## config.mk

```make
export PLATFORM = ihp-sg13g2
export DESIGN_NAME = fetch_pc_unit_flat
export DESIGN_NICKNAME = d
export VERILOG_FILES = /design/src/rtl/fetch_pc_unit_pkg.sv /design/src/rtl/fetch_pc_unit_if.sv /design/src/rtl/fetch_pc_unit_btb.sv /design/src/rtl/fetch_pc_unit.sv /design/src/flat_wrapper.sv
export SDC_FILE = /design/constraint.sdc
export NUM_CORES = 1
export LEC_CHECK = 0
export BUFFER_PORTS_ARGS = -buffer_cell sg13g2_buf_2
export CAP_MARGIN = 30
export CELL_PAD_IN_SITES_DETAIL_PLACEMENT = 2
export CELL_PAD_IN_SITES_GLOBAL_PLACEMENT = 2
export CORE_MARGIN = 18
export CORE_UTILIZATION = 50
export DETAILED_ROUTE_END_ITERATION = 10
export PLACE_DENSITY_LB_ADDON = 0.25
export RECOVER_POWER = 100
export SYNTH_ARGS = -nofsm -noshare
export SYNTH_HDL_FRONTEND = slang
export SYNTH_SLANG_ARGS = --single-unit
```

## constraint.sdc

```tcl
create_clock -name CLK -period 5.1 [get_ports CLK]
set_clock_uncertainty 0.1 [all_clocks]
set_input_delay 1.02 -clock CLK [delete_from_list [all_inputs] [get_ports CLK]]
set_output_delay 1.02 -clock CLK [all_outputs]
set_load 0.01 [all_outputs]
```

## src/rtl/fetch_pc_unit_pkg.sv

```systemverilog
// Shared types for the fetch PC stage: BTB entry layout and 2-bit predictor counter encodings.
package fetch_pc_unit_pkg;

   typedef logic [1:0] ctr_t;

   localparam ctr_t CTR_WNT   = 2'b01;
   localparam ctr_t CTR_WT    = 2'b10;
   localparam int   TAG_MAX_W = 30;

   // Tag field is sized for the smallest legal BTB; narrower tags are zero-extended.
   typedef struct packed {
      logic                 valid;
      logic [TAG_MAX_W-1:0] tag;
      logic [31:0]          target;
      ctr_t                 ctr;
   } btb_entry_t;

   function automatic logic [31:0] pc_plus4(input logic [31:0] pc);
      return pc + 32'd4;
   endfunction

endpackage

```

## src/rtl/fetch_pc_unit_if.sv

```systemverilog
// Fetch-stage bundle between the hazard/MEM side (master) and the PC unit (slave).
interface fetch_pc_unit_if;
   logic        pcen;
   logic        halt;
   logic        mem_valid;
   logic        mem_retire;
   logic        mem_is_br;
   logic        mem_is_jmp;
   logic        mem_taken;
   logic [31:0] mem_pc;
   logic [31:0] mem_target;
   logic [31:0] mem_pred_next;
   logic [31:0] imemaddr;
   logic [31:0] if_npc;
   logic [31:0] if_pred_next;
   logic        mispredict;

   modport master (
      output pcen, halt, mem_valid, mem_retire, mem_is_br, mem_is_jmp, mem_taken,
             mem_pc, mem_target, mem_pred_next,
      input  imemaddr, if_npc, if_pred_next, mispredict
   );

   modport slave (
      input  pcen, halt, mem_valid, mem_retire, mem_is_br, mem_is_jmp, mem_taken,
             mem_pc, mem_target, mem_pred_next,
      output imemaddr, if_npc, if_pred_next, mispredict
   );
endinterface

```

## src/rtl/fetch_pc_unit_btb.sv

```systemverilog
// Direct-mapped branch target buffer with 2-bit saturating counters.
// Lookup is combinational on the pre-update array; updates land at the clock edge.
module branch_target_buffer
   import fetch_pc_unit_pkg::*;
#(
   parameter int BTB_ENTRIES = 16,
   localparam int IDX_W = $clog2(BTB_ENTRIES),
   localparam int TAG_W = 30 - IDX_W
) (
   input  logic             clk_i,
   input  logic             rst_i,
   input  logic [IDX_W-1:0] lkup_idx_i,
   input  logic [TAG_W-1:0] lkup_tag_i,
   output logic             lkup_taken_o,
   output logic [31:0]      lkup_target_o,
   input  logic             upd_en_i,
   input  logic             upd_taken_i,
   input  logic [IDX_W-1:0] upd_idx_i,
   input  logic [TAG_W-1:0] upd_tag_i,
   input  logic [31:0]      upd_target_i
);

   btb_entry_t entries_q [BTB_ENTRIES];
   btb_entry_t lkup_ent;
   btb_entry_t upd_ent;
   logic       upd_hit;

   function automatic logic [TAG_MAX_W-1:0] pad_tag(input logic [TAG_W-1:0] t);
      logic [TAG_MAX_W-1:0] r;
      r          = '0;
      r[TAG_W-1:0] = t;
      return r;
   endfunction

   function automatic ctr_t ctr_step(input ctr_t c, input logic taken);
      if (taken) return (c == 2'b11) ? c : c + 2'd1;
      else       return (c == 2'b00) ? c : c - 2'd1;
   endfunction

   assign lkup_ent      = entries_q[lkup_idx_i];
   assign lkup_taken_o  = lkup_ent.valid & (lkup_ent.tag == pad_tag(lkup_tag_i)) & lkup_ent.ctr[1];
   assign lkup_target_o = lkup_ent.target;

   assign upd_ent = entries_q[upd_idx_i];
   assign upd_hit = upd_ent.valid & (upd_ent.tag == pad_tag(upd_tag_i));

   // Only valid and counter need a known reset value; tag/target are qualified by valid.
   always_ff @(posedge clk_i) begin
      if (rst_i) begin
         for (int i = 0; i < BTB_ENTRIES; i++) begin
            entries_q[i].valid <= 1'b0;
            entries_q[i].ctr   <= CTR_WNT;
         end
      end else if (upd_en_i) begin
         if (upd_hit) begin
            entries_q[upd_idx_i].ctr <= ctr_step(upd_ent.ctr, upd_taken_i);
            if (upd_taken_i) entries_q[upd_idx_i].target <= upd_target_i;
         end else if (upd_taken_i) begin
            entries_q[upd_idx_i].valid  <= 1'b1;
            entries_q[upd_idx_i].tag    <= pad_tag(upd_tag_i);
            entries_q[upd_idx_i].target <= upd_target_i;
            entries_q[upd_idx_i].ctr    <= CTR_WT;
         end
      end
   end

endmodule

```

## src/rtl/fetch_pc_unit.sv

```systemverilog
// Program-counter stage: BTB-predicted next PC, MEM-stage misprediction detection and redirect,
// hazard-unit stall gating and a sticky halt that freezes fetch until reset.
module fetch_pc_unit
   import fetch_pc_unit_pkg::*;
#(
   parameter logic [31:0] PC_INIT     = 32'h0,
   parameter int          BTB_ENTRIES = 16
) (
   input logic           CLK,
   input logic           RST,
   fetch_pc_unit_if.slave bus
);

   localparam int IDX_W = $clog2(BTB_ENTRIES);
   localparam int TAG_W = 30 - IDX_W;

   logic [31:0] pc_q, pc_d;
   logic        halted_q, halted_d;
   logic [31:0] npc, actual_next, pred_next, btb_target;
   logic        btb_taken, res_taken, misp, upd_en;

   assign npc         = pc_plus4(pc_q);
   assign res_taken   = bus.mem_is_jmp | (bus.mem_is_br & bus.mem_taken);
   assign actual_next = res_taken ? bus.mem_target : pc_plus4(bus.mem_pc);
   // Also catches non-branches that were predicted taken (aliasing): they resolve to mem_pc+4.
   assign misp        = bus.mem_valid & ~halted_q & (actual_next != bus.mem_pred_next);
   assign pred_next   = btb_taken ? btb_target : npc;
   assign upd_en      = bus.mem_retire & bus.mem_valid & (bus.mem_is_br | bus.mem_is_jmp) & ~halted_q;

   branch_target_buffer #(.BTB_ENTRIES(BTB_ENTRIES)) u_btb (
      .clk_i         (CLK),
      .rst_i         (RST),
      .lkup_idx_i    (pc_q[IDX_W+1:2]),
      .lkup_tag_i    (pc_q[31:IDX_W+2]),
      .lkup_taken_o  (btb_taken),
      .lkup_target_o (btb_target),
      .upd_en_i      (upd_en),
      .upd_taken_i   (res_taken),
      .upd_idx_i     (bus.mem_pc[IDX_W+1:2]),
      .upd_tag_i     (bus.mem_pc[31:IDX_W+2]),
      .upd_target_i  (bus.mem_target)
   );

   always_comb begin
      pc_d     = pc_q;
      halted_d = halted_q | bus.halt;
      if (bus.pcen & ~bus.halt & ~halted_q) begin
         pc_d = misp ? actual_next : pred_next;
      end
   end

   always_ff @(posedge CLK) begin
      if (RST) begin
         pc_q     <= PC_INIT;
         halted_q <= 1'b0;
      end else begin
         pc_q     <= pc_d;
         halted_q <= halted_d;
      end
   end

   assign bus.imemaddr     = pc_q;
   assign bus.if_npc       = npc;
   assign bus.if_pred_next = pred_next;
   assign bus.mispredict   = misp;

endmodule

```

## src/flat_wrapper.sv

```systemverilog
// flat-port wrapper written by rule: the top's interface ports become plain ports
module fetch_pc_unit_flat import fetch_pc_unit_pkg::*;
#(
   parameter logic [31:0] PC_INIT     = 32'h0,
   parameter int          BTB_ENTRIES = 16
)
  (CLK, RST, bus_pcen, bus_halt, bus_mem_valid, bus_mem_retire, bus_mem_is_br, bus_mem_is_jmp, bus_mem_taken, bus_mem_pc, bus_mem_target, bus_mem_pred_next, bus_imemaddr, bus_if_npc, bus_if_pred_next, bus_mispredict);
  fetch_pc_unit_if bus_i ();
  input logic CLK;
  input logic RST;
  input wire logic [$bits(bus_i.pcen)-1:0] bus_pcen;
  input wire logic [$bits(bus_i.halt)-1:0] bus_halt;
  input wire logic [$bits(bus_i.mem_valid)-1:0] bus_mem_valid;
  input wire logic [$bits(bus_i.mem_retire)-1:0] bus_mem_retire;
  input wire logic [$bits(bus_i.mem_is_br)-1:0] bus_mem_is_br;
  input wire logic [$bits(bus_i.mem_is_jmp)-1:0] bus_mem_is_jmp;
  input wire logic [$bits(bus_i.mem_taken)-1:0] bus_mem_taken;
  input wire logic [$bits(bus_i.mem_pc)-1:0] bus_mem_pc;
  input wire logic [$bits(bus_i.mem_target)-1:0] bus_mem_target;
  input wire logic [$bits(bus_i.mem_pred_next)-1:0] bus_mem_pred_next;
  output wire logic [$bits(bus_i.imemaddr)-1:0] bus_imemaddr;
  output wire logic [$bits(bus_i.if_npc)-1:0] bus_if_npc;
  output wire logic [$bits(bus_i.if_pred_next)-1:0] bus_if_pred_next;
  output wire logic [$bits(bus_i.mispredict)-1:0] bus_mispredict;
  assign bus_i.pcen = bus_pcen;
  assign bus_i.halt = bus_halt;
  assign bus_i.mem_valid = bus_mem_valid;
  assign bus_i.mem_retire = bus_mem_retire;
  assign bus_i.mem_is_br = bus_mem_is_br;
  assign bus_i.mem_is_jmp = bus_mem_is_jmp;
  assign bus_i.mem_taken = bus_mem_taken;
  assign bus_i.mem_pc = bus_mem_pc;
  assign bus_i.mem_target = bus_mem_target;
  assign bus_i.mem_pred_next = bus_mem_pred_next;
  assign bus_imemaddr = bus_i.imemaddr;
  assign bus_if_npc = bus_i.if_npc;
  assign bus_if_pred_next = bus_i.if_pred_next;
  assign bus_mispredict = bus_i.mispredict;
  fetch_pc_unit #(.PC_INIT(PC_INIT), .BTB_ENTRIES(BTB_ENTRIES)) u_core (.CLK(CLK), .RST(RST), .bus(bus_i));
endmodule
```

# Word-level counts from Yosys, hierarchy flattened
# Memories as Yosys holds them, arrays and structs flattened. A register that Yosys moved wholly into a read port is not among the register bits.
# Index checks and enable logic that the tools add are counted.
[classes]
n_eq_ne = 4
n_addsub = 4
muxes = 31
n_reduce_logical = 2
bitwise = 18
[ops]
columns = ["cell", "n"]
rows = [
  ["$mux W32", 4],
  ["$add A32 B3 Y32 const B", 2],
  ["$mux W61", 1],
  ["$reduce_or A61 Y1", 1],
  ["$eq A30 B26 Y1", 2],
  ["$ne A32 B32 Y1", 1],
  ["$mux W4", 4],
  ["$mux W1", 15],
  ["$mux W2", 7],
  ["$and A1 B1 Y1", 11],
  ["$or A1 B1 Y1", 5],
  ["$add A2 B1 Y2 const B", 1],
  ["$eq A2 B2 Y1 const B", 1],
  ["$logic_not A2 Y1", 1],
  ["$not A1 Y1", 2],
  ["$sub A2 B1 Y2 const B", 1],
]
[totals]
out_inout_bits = 97
register_bits = 33
in_bits = 105
mem_bits_rw = 976
word_cells = 62
memories = 1
[mem_list]
columns = ["memory", "words", "word_bits", "read_ports", "rd_ports_with_merged_regs", "wr", "line_no", "text"]
rows = [
  ["u_core.u_btb.entries_q", 16, 61, 2, 1, 16, "fetch_pc_unit_btb.sv:23", "btb_entry_t entries_q [BTB_ENTRIES];"],
]

# Longest topological paths before layout
# Gate-level depths: netlist (run 1).
[logic_depth]
word_depth = 10
ltp_mapped = 17
mapped_depth_nobuf = 10

# Modules after synthesis
# Synthesis (run 1) repeated with hierarchy kept, for this count alone.
[hier_totals]
hier_cells = 3933
area_unflattened_um2 = 100176.1
[by_module_without_submodules]
columns = ["module", "seq_area_each_um2", "cells_each", "area_each_um2", "instances"]
rows = [
  ["branch_target_buffer", 47813.1, 3176, 90331.4, 1],
  ["fetch_pc_unit", 1616.6, 757, 9844.7, 1],
]

# Worst setup path before layout (run 1)
# OpenSTA, ideal clock, no wires.
[synth_timing]
path_type = "input port to output port"
from = "input port bus_mem_pc[2]"
to = "output port bus_mispredict"
arrival_ns = 2.652
n_path_buf = 5
cell_stages = 14
slack_ns = 1.328
path_cell_list = "buf_8 buf_8 and4_1 buf_2 and2_1 o21ai_1 or4_1 or4_1 a221oi_1 nand4_1 o21ai_1 buf_8 buf_16 nor2_1"
[synth_between]
elab_chain_cells = 4
[synth_lines]
columns = ["element", "line_no", "text"]
rows = [
  ["start: declaration", "flat_wrapper.sv:18", "input wire logic [$bits(bus_i.mem_pc)-1:0] bus_mem_pc;"],
  ["$add A32 B3 Y32", "fetch_pc_unit_pkg.sv:19", "return pc + 32'd4;"],
  ["$mux W32", "fetch_pc_unit.sv:24", "assign actual_next = res_taken ? bus.mem_target : pc_plus4(bus.mem_pc);"],
  ["$ne A32 B32 Y1", "fetch_pc_unit.sv:26", "assign misp = bus.mem_valid & ~halted_q & (actual_next != bus.mem_pred_next);"],
  ["$and A1 B1 Y1", "fetch_pc_unit.sv:26", ""],
  ["end: declaration", "flat_wrapper.sv:24", "output wire logic [$bits(bus_i.mispredict)-1:0] bus_mispredict;"],
]
# No other way between the ends.

==> results of run 1 <==
repair_timing:
action / in CTS / in global routing
setup endpoints to repair: 1 / 28
gates resized for setup: 1 / 5
hold buffers: 0 / 0
setup buffers: 0 / 1
pin swaps: 0 / 1
cloned: 0 / 0
flip-flops by register name (all words and copies together) (netlist names), named ones only:
name,flops
u_core.halted_q,1
u_core.bus.imemaddr,32
u_core.u_btb.entries_q,976
per-layer routing:
metal,track usage,up-vias
Metal5,0.0000143,-
Metal4,0.0172,37
Metal3,0.249,1742
Metal2,0.418,21500
Metal1,-,19100
cells in the final DEF (no fill, tap or decap), types with 2 or more instances in the layout:
master / count
a21o_1: 37
a21oi_1: 80
a221oi_1: 23
a22oi_1: 41
and2_1: 52
and3_1: 9
and4_1: 10
buf_1: 661
buf_16: 177
buf_2: 138
buf_4: 5
buf_8: 6
dfrbpq_1: 1011
dfrbpq_2: 2
inv_1: 106
inv_2: 2
mux2_1: 896
mux4_1: 363
nand2_1: 359
nand2b_1: 49
nand3_1: 51
nand3b_1: 20
nand4_1: 49
nor2_1: 98
nor2b_1: 32
nor3_1: 41
nor4_1: 33
nor4_2: 4
o21ai_1: 363
or2_1: 11
or3_1: 5
or4_1: 5
tiehi: 1013
xnor2_1: 99
xor2_1: 33
per-stage QoR:
step | hold WS [ns] | cells
2_1_floorplan | 0.162 | 5426
3_3_place_gp | 0.171 | 5708
3_5_place_dp | 0.178 | 5708
4_1_cts | 0.187 | 5886
5_1_grt | 0.204 | 5888
6_report | 0.190 | 5888
report_power, final:
| part | total (W) | switching (W) | internal, W |
|---|---|---|---|
| registers | 0.0118 | 0.000319 | 0.0115 |
| clock network | 0.00775 | 0.00267 | 0.00507 |
| logic | 0.00171 | 0.000900 | 0.000813 |
area by class of cell:
type	instances	share of cell area
sequential	1013	0.427
clock buffer	178	0.0693
antenna	1	0.0000468
multi-input combinational	2766	0.382
tie	1013	0.0632
inverter	108	0.00509
timing repair buffer	809	0.0537
critical path, stage by stage:
cell      delay, ns
buf_1          0.18
buf_1          0.29
buf_1          0.32
buf_1          0.34
buf_1          0.35
mux4_1         0.23
mux2_1         0.16
mux2_1         0.14
a22oi_1        0.22
nand3_1        0.13
nor3_1         0.16
nand4_1        0.19
buf_1          0.29
nand2b_1       0.27
buf_1          0.35
buf_1          0.35
mux2_1         0.23
logic make-up after synthesis:
family / count (synthesis) / synth area share
compound gates: 544 / 0.0524
xor+xnor: 132 / 0.0190
buf+inv: 634 / 0.0651
flops: 1013 / 0.493
mux: 1259 / 0.299
other cells: 1 / 0.0000721
simple gates: 831 / 0.0710
worst paths after layout:
kind / from / to / slack [ns]
setup / recovery: bus_mem_pc[3] / u_core.u_btb.entries_q[3][34]$_DFFE_PP_ / 0.05
hold / removal: u_core.u_btb.entries_q[0][28]$_DFFE_PP_ / u_core.u_btb.entries_q[0][28]$_DFFE_PP_ / 0.19
setup reg to reg: flop / u_core.bus.imemaddr[5]$_SDFFE_PP0P_ / 1.48
hold reg to reg: u_core.u_btb.entries_q[0][28]$_DFFE_PP_ / u_core.u_btb.entries_q[0][28]$_DFFE_PP_ / 0.19
==> impl_metrics.yaml, run 1 <==
cts:
  h-tree-depth: 5
  clock_latency_ns: 0.42
  clock-sinks: 1013
  cts_buffer_depth: 4
  clk_pin_slew_ns: 0.03
  cts_tree: "built"
  cts-root-buf: "buf_16"
  numCtsBuffers: 176
setup_path:
  cp_max_fo: 8
  startpoint_type: "input pin"
  crit_path_end_kind: "flop"
  cp.arrival_ns: 5.25
  worst-r2r-cell-count: 15
  required_ns: 5.29
  worstSetupPathType: "input pin to flop"
routing:
  wl_metal3_mm: 130
  avgViaCountPerCell: 7.19
  drt-initial-drc-count: 3498
  top_layer_used: "Metal5"
  vias: 42300
  post_drt_wl_per_cell_um: 52.8
  routed_wl_mm: 311
  drtPass1Iterations: 5
  ant_nets: 0
  drc_errors: 0
  drt-metal2-wl_mm: 162
  route.metal4.wl_mm: 19.4
global_route:
  grt_antenna_before_repair: 3
  grt_use_total: 0.167
  grt.overflow.total: 0
  grt_max_degree: 17
  first_global_vias: 43800
  grt_first_pass_wirelength_mm: 430
job:
  cap_violations: 0
floorplan:
  dieArea_um2: 235000
  fp.dieW_um: 485
  row_count: 118
  tap_cells: 0
  num_io_pins: 202
  initial_core_util: 0.504
  core_area_um2: 200000
  die_h_um: 485
layout:
  multi_input_area_um2: 44400
  final_core_util: 0.582
  layout-drive-gt1-share: 0.0572
  design_area_um2: 116000
  area_growth_syn_to_layout_pct: 15.6
  num-nets-final: 5992
  fillCellCount: 10800
  seq_area_um2: 49600
logic_synthesis:
  synth_most_common_cell: "dfrbpq_1"
  synth_flop_cell: "dfrbpq_1"
  ys_seq_elements: 1013
  ys_top_cells_by_area: "dfrbpq_1 49%, mux2_1 16%, mux4_1 14%, o21ai_1 3.3%, nand2_1 2.6%"
  synthTopCellsByCount: "1013 x dfrbpq_1, 896 x mux2_1, 363 x mux4_1, 363 x o21ai_1, 359 x nand2_1"
  synth_top_area_cell: "dfrbpq_1"
  netlist_area_um2: 101000
  yosysTopAreaCellShare: 0.493
  yosysWarningCount: 1
  synth_seq_area_share: 0.493
  synth.distinct_cells: 36
  syn_avg_cell_area_um2: 22.8
  syn_inst: 4414
min_path:
  hold_depth: 2
  hp-class: "flop to flop"
sta:
  rsz0062_at_grt: "no"
  fin_crit_sh: 0.991
  relSlewSlack: 0.519
  drv_slew: 0
  tightest_slew_ns: 1.21
  tns_ns: 0
  drv_fanout: 1
  fmax_ghz: 0.198
  finalHoldViolations: 0
  setup_violations: 0
  fin_ws_ns: 0.0469
  period_minus_slack_ns: 5.05
placement:
  dp_hpwl_mm: 229
  place_area_um2: 109000
  port_buffers: 201
  place_ws_ns: 0.198
  place.gp.congestion: 0.563
outcome:
  status: "complete, but fails checks"
  violations: "fanout limit"
power_and_ir_drop:
  power_density_nw_per_um2: 183
  p_leak_nw: 5880
  peakVddDrop_v: 0.0139
  total_power_w: 0.0213
No activity file was read; power rests on OpenSTA's default activity.
==> run 2: changes to the inputs <==
--- a/config.mk
+++ b/config.mk
@@ -13,7 +13,8 @@
 export CORE_UTILIZATION = 50
 export DETAILED_ROUTE_END_ITERATION = 10
 export PLACE_DENSITY_LB_ADDON = 0.25
-export RECOVER_POWER = 100
+export RECOVER_POWER = 50
 export SYNTH_ARGS = -nofsm -noshare
 export SYNTH_HDL_FRONTEND = slang
 export SYNTH_SLANG_ARGS = --single-unit
+export TNS_END_PERCENT = 1
==> run 2 against run 1 <==
  * The flow still finishes with violations (fanout limit)
  * Setup slack better by 0.23 ns
  * Core utilization up 0.18 points
  * Global-route usage unchanged
==> impl_metrics.yaml, run 2 (synthesized netlist as in run 1, its figures left out) <==
outcome:
  status: "complete, but fails checks"
  violations: "fanout limit"
layout:
  largest_reg_flops: 976
  stdcell_count: 5887
  area_growth_syn_to_layout_pct: 15.9
  largest_register: "u_core.u_btb.entries_q"
  design_area_um2: 117000
  fillCellCount: 10800
  layout_common_cells: "1013 x tiehi, 1010 x dfrbpq_1, 896 x mux2_1"
  layout-drive-gt1-share: 0.0695
  num-nets-final: 5991
  final_common_cell: "tiehi"
cts:
  cts_tree: "built"
  clock-sinks: 1013
  h-tree-depth: 5
  clock_latency_ns: 0.42
  cts-root-buf: "buf_16"
  post-cts-setup-buffers: 0
  numCtsBuffers: 176
  clk_pin_slew_ns: 0.03
  cts_buffer_depth: 4
  postCtsHoldBufs: 0
floorplan:
  core_area_um2: 200000
  initial_core_util: 0.504
  num_io_pins: 202
  fp.dieW_um: 485
  tap_cells: 0
  dieArea_um2: 235000
  die_h_um: 485
  row_count: 118
placement:
  port_buffers: 201
  place.gp.congestion: 0.563
  dp_hpwl_mm: 229
  place_area_um2: 109000
  dp_cells: 5708
routing:
  drt-metal2-wl_mm: 163
  avgViaCountPerCell: 7.20
  ant_nets: 0
  drtPass1Iterations: 5
  post_drt_wl_per_cell_um: 52.8
  drt-initial-drc-count: 3482
  routed_wl_mm: 311
  vias: 42400
  route.metal4.wl_mm: 18.2
  wl_metal3_mm: 130
  drc_errors: 0
setup_path:
  crit_path_end_kind: "output port"
  cp_top_family: "simple AND/OR/NAND/NOR gates"
  cp-startpoint: "bus_mem_pc[4]"
  cp.arrival_ns: 3.71
  crit_chain: "buf_1 -> nand4_1 -> buf_1 -> buf_1 -> nor4_2 -> a21oi_1 -> nor4_1 -> nand4_1 -> nor4_1 -> nand4_1 -> o21ai_1 -> buf_4 -> nor2_1 -> buf_2"
  crit_path_max_incr_delay_ns: 0.54
  required_ns: 3.98
  cp_max_fo: 8
  crit_path_top_delay_cell: "nand4_1"
  startpoint_type: "input pin"
  path_buf_inv: 5
  worstSetupPathType: "input pin to output port"
min_path:
  hp-class: "flop to flop"
  hold_path.startpoint: "u_core.u_btb.entries_q[0][28]$_DFFE_PP_"
power_and_ir_drop:
  p_comb_frac: 0.081
  p_int_w: 0.0174
  pwr-share-clk: 0.364
  pwr-share-seq: 0.555
  power_density_nw_per_um2: 182
  p_leak_nw: 5870
  peakVddDrop_v: 0.0139
  switchingPower_w: 0.00390
  swShare: 0.183
sta:
  finalHoldViolations: 0
  tns_ns: 0
  drv_slew: 0
  rsz0062_at_grt: "no"
  drv_fanout: 1
  relSlewSlack: 0.515
  tightest_slew_ns: 1.22
  fmax_ghz: 0.207
  fin_crit_sh: 0.946
  period_minus_slack_ns: 4.83
  setup_violations: 0
global_route:
  first_global_vias: 43800
  grt.overflow.total: 0
  grt_first_pass_wirelength_mm: 430
  grt_max_degree: 17
  grt_use_total: 0.167
  grt_antenna_before_repair: 3
job:
  cap_violations: 0
## run 2: path summary, 6_finish.rpt
path              cells after the start                                       to  slack, ns
setup reg to reg                     16      u_core.bus.imemaddr[5]$_SDFFE_PP0P_       1.46
hold / removal                        2  u_core.u_btb.entries_q[0][28]$_DFFE_PP_       0.19
hold reg to reg                       2  u_core.u_btb.entries_q[0][28]$_DFFE_PP_       0.19
setup / recovery                     14                           bus_mispredict       0.27
## run 2: power by group through the flow
stage	Sequential, W	Combinational (W)	Clock, W
after global placement	0.0118	0.00157	0
final	0.0118	0.00172	0.00775
after global routing	0.0118	0.00181	0.00799
after CTS	0.0118	0.00166	0.00770
after floorplan	0.0117	0.00122	0
after detailed placement	0.0118	0.00161	0
## run 2: routing by layer
layer | track usage | share of wire
Metal2 | 0.418 | 0.52
Metal3 | 0.249 | 0.42
Metal4 | 0.0172 | 0.059
Metal5 | 0.0000143 | 0.0015
## run 2: metrics by stage
step	setup slack (ns)	hold slack, ns	utilization	power (W)
2_1_floorplan	1.33	0.162	-	0.0129
3_3_place_gp	0.270	0.171	0.544	0.0134
3_5_place_dp	0.198	0.178	0.544	0.0135
4_1_cts	0.0616	0.187	0.585	0.0211
5_1_grt	0.0654	0.204	0.584	0.0216
6_report	0.274	0.191	0.584	0.0213
## run 2: final cells by class
| cell class | count | area, um^2 | area share |
|---|---|---|---|
| timing repair buffer | 808 | 6600 | 0.0566 |
| multi-input combinational | 2766 | 44400 | 0.381 |
| inverter | 108 | 591 | 0.00507 |
| tie | 1013 | 7350 | 0.0630 |
| clock buffer | 178 | 8050 | 0.0690 |
| sequential | 1013 | 49600 | 0.426 |
| antenna | 1 | 5.44 | 0.0000467 |
## run 2: what timing repair did
item / CTS / global route
pin swaps: 0 / 1
gates resized for setup: 1 / 6
setup endpoints to repair: 1 / 28
hold endpoints to repair: 0 / 0
## run 2: tightest hold or removal path, delay by kind of cell, from the launching register on
kind | cells | cell delay (ns)
DFF | 1 | 0.18
and+or+nand+nor | 1 | 0.04
AOI/OAI and AO/OA | 1 | 0.04
==> run 3: changes to the inputs <==
--- a/config.mk
+++ b/config.mk
@@ -10,7 +10,8 @@
 export CELL_PAD_IN_SITES_DETAIL_PLACEMENT = 2
 export CELL_PAD_IN_SITES_GLOBAL_PLACEMENT = 2
 export CORE_MARGIN = 18
-export CORE_UTILIZATION = 50
+export CORE_UTILIZATION = 51
+export CTS_BUF_LIST = sg13g2_buf_2 sg13g2_buf_4 sg13g2_buf_8
 export DETAILED_ROUTE_END_ITERATION = 10
 export PLACE_DENSITY_LB_ADDON = 0.25
 export RECOVER_POWER = 50
==> run 3 against run 2 <==
  * The flow still finishes with violations (fanout limit)
  * Sequential share of layout area rose by 1.4 points
  * Core utilization fell by 0.88 points
  * Clock power fell by 38%
  * Flip-flop and latch count did not move
  * Via count fell by 1.9%
  * Count of clock-buffer cells in the layout fell by 1
  * Combinational power barely moved
  * Cell count rose by 0.29%
  * Critical path depth rose by 1
  * First-iteration DRC count fell by 8.2%
  * Worst hold slack barely moved
  * Critical path type unchanged
  * Largest power group unchanged
==> impl_metrics.yaml, run 3 (synthesized netlist as in run 1, its figures left out) <==
setup_path:
  cp.arrival_ns: 3.77
  crit_chain: "buf_1 -> nand4_1 -> buf_2 -> buf_1 -> buf_1 -> nor3_1 -> xnor2_1 -> nand2_1 -> nand4_1 -> nor4_1 -> nand4_1 -> o21ai_1 -> buf_2 -> nor2_1 -> buf_2"
  cp_top_family: "simple AND/OR/NAND/NOR gates"
  startpoint_type: "input pin"
  crit_path_max_incr_delay_ns: 0.36
  worstSetupPathType: "input pin to output port"
  path_buf_inv: 6
  required_ns: 3.98
  crit_path_end_kind: "output port"
  crit_path_top_delay_cell: "nor4_1"
  cp_max_fo: 8
power_and_ir_drop:
  peakVddDrop_v: 0.00357
  p_int_w: 0.0148
  p_leak_nw: 5740
  power_density_nw_per_um2: 161
  total_power_w: 0.0182
  pwr-share-clk: 0.262
  p_comb_frac: 0.093
  swShare: 0.185
  switchingPower_w: 0.00337
  pwr-share-seq: 0.645
routing:
  routed_wl_mm: 296
  drtPass1Iterations: 7
  post_drt_wl_per_cell_um: 50.1
  ant_nets: 0
  drt-metal2-wl_mm: 153
  route.metal4.wl_mm: 16.3
  drt-initial-drc-count: 3198
  vias: 41600
  drc_errors: 0
  avgViaCountPerCell: 7.04
  wl_metal3_mm: 126
floorplan:
  die_h_um: 480
  row_count: 117
  tap_cells: 0
  initial_core_util: 0.513
  dieArea_um2: 231000
  num_io_pins: 202
  fp.dieW_um: 480
  core_area_um2: 196000
sta:
  relSlewSlack: 0.693
  period_minus_slack_ns: 4.89
  fin_crit_sh: 0.960
  tns_ns: 0
  setup_violations: 0
  drv_slew: 0
  fmax_ghz: 0.204
  drv_fanout: 1
  rsz0062_at_grt: "no"
  finalHoldViolations: 0
  tightest_slew_ns: 0.770
cts:
  clock-sinks: 1013
  cts-root-buf: "buf_8"
  cts_tree: "built"
  clock_latency_ns: 0.48
  postCtsHoldBufs: 0
  h-tree-depth: 5
  numCtsBuffers: 176
  cts_buffer_depth: 4
  clk_pin_slew_ns: 0.03
placement:
  port_buffers: 201
  dp_hpwl_mm: 231
  place.gp.congestion: 0.564
  place_area_um2: 109000
global_route:
  first_global_vias: 43200
  grt_antenna_before_repair: 2
  grt_use_total: 0.162
  grt_first_pass_wirelength_mm: 412
  grt.overflow.total: 0
  grt_max_degree: 17
outcome:
  status: "complete, but fails checks"
  violations: "fanout limit"
layout:
  largest_reg_flops: 976
  final_common_cell: "tiehi"
  fillCellCount: 10900
  seq_area_um2: 49600
  multi_input_area_um2: 44400
  largest_register: "u_core.u_btb.entries_q"
  area_growth_syn_to_layout_pct: 12.1
  num-nets-final: 6007
  layout-drive-gt1-share: 0.0713
  design_area_um2: 113000
  layout_common_cells: "1013 x tiehi, 1010 x dfrbpq_1, 896 x mux2_1"
job:
  cap_violations: 0
min_path:
  hp-class: "flop to flop"
-- run 3: path summary, 6_finish.rpt --
kind / startpoint / to / slack, ns / depth (start not counted)
max: bus_mem_pc[3] / bus_mispredict / 0.21 / 15
min: u_core.u_btb.entries_q[3][28]$_DFFE_PP_ / u_core.u_btb.entries_q[3][28]$_DFFE_PP_ / 0.19 / 2
max reg2reg: flop / flop / 1.39 / 14
min reg2reg: u_core.u_btb.entries_q[3][28]$_DFFE_PP_ / u_core.u_btb.entries_q[3][28]$_DFFE_PP_ / 0.19 / 2
-- run 3: cell type report --
class                   count  area share
diodes                      1   0.0000482
clock buffers             177      0.0370
clock inverters             2    0.000113
inverters                 108     0.00524
multi-input cells        2766       0.394
flip-flops and latches   1013       0.440
tie cells                1013      0.0652
repair buffers            824      0.0589
-- run 3: what timing repair did --
item / CTS / global route
hold endpoints to repair: 0 / 0
endpoints found under the setup margin: 0 / 19
setup buffers: 0 / 0
resized for setup: 0 / 7
-- run 3: power groups by stage --
| stage | Clock (W) | Combinational (W) | Sequential [W] |
|---|---|---|---|
| 5_1_grt | 0.00501 | 0.00179 | 0.0118 |
| 2_1_floorplan | 0 | 0.00122 | 0.0117 |
| 3_3_place_gp | 0 | 0.00157 | 0.0118 |
| 3_5_place_dp | 0 | 0.00162 | 0.0118 |
| 6_report | 0.00477 | 0.00169 | 0.0118 |
| 4_1_cts | 0.00471 | 0.00164 | 0.0117 |
-- run 3: stage by stage --
| stage | setup slack, ns | hold WS [ns] | std cells | util |
|---|---|---|---|---|
| final | 0.205 | 0.191 | 5904 | 0.575 |
| after global routing | 0.0193 | 0.209 | 5904 | 0.575 |
| after CTS | 0.00306 | 0.192 | 5903 | 0.576 |
| after global placement | 0.423 | 0.174 | 5724 | 0.555 |
| after detailed placement | 0.330 | 0.184 | 5724 | 0.555 |
| after floorplan | 1.33 | 0.162 | 5426 | - |
-- run 3: worst min-delay path, stage by stage, from the launching register on --
cell and delay [ns]:
dfrbpq_1 0.18, nand2_1 0.04, o21ai_1 0.04
-- run 3: metal layers --
metal | up-vias | part of all wire | global-route usage
Metal5 | - | 0.0023 | 0.000632
Metal4 | 37 | 0.055 | 0.0126
Metal2 | 20900 | 0.52 | 0.402
Metal3 | 1530 | 0.42 | 0.249
Metal1 | 19100 | - | -
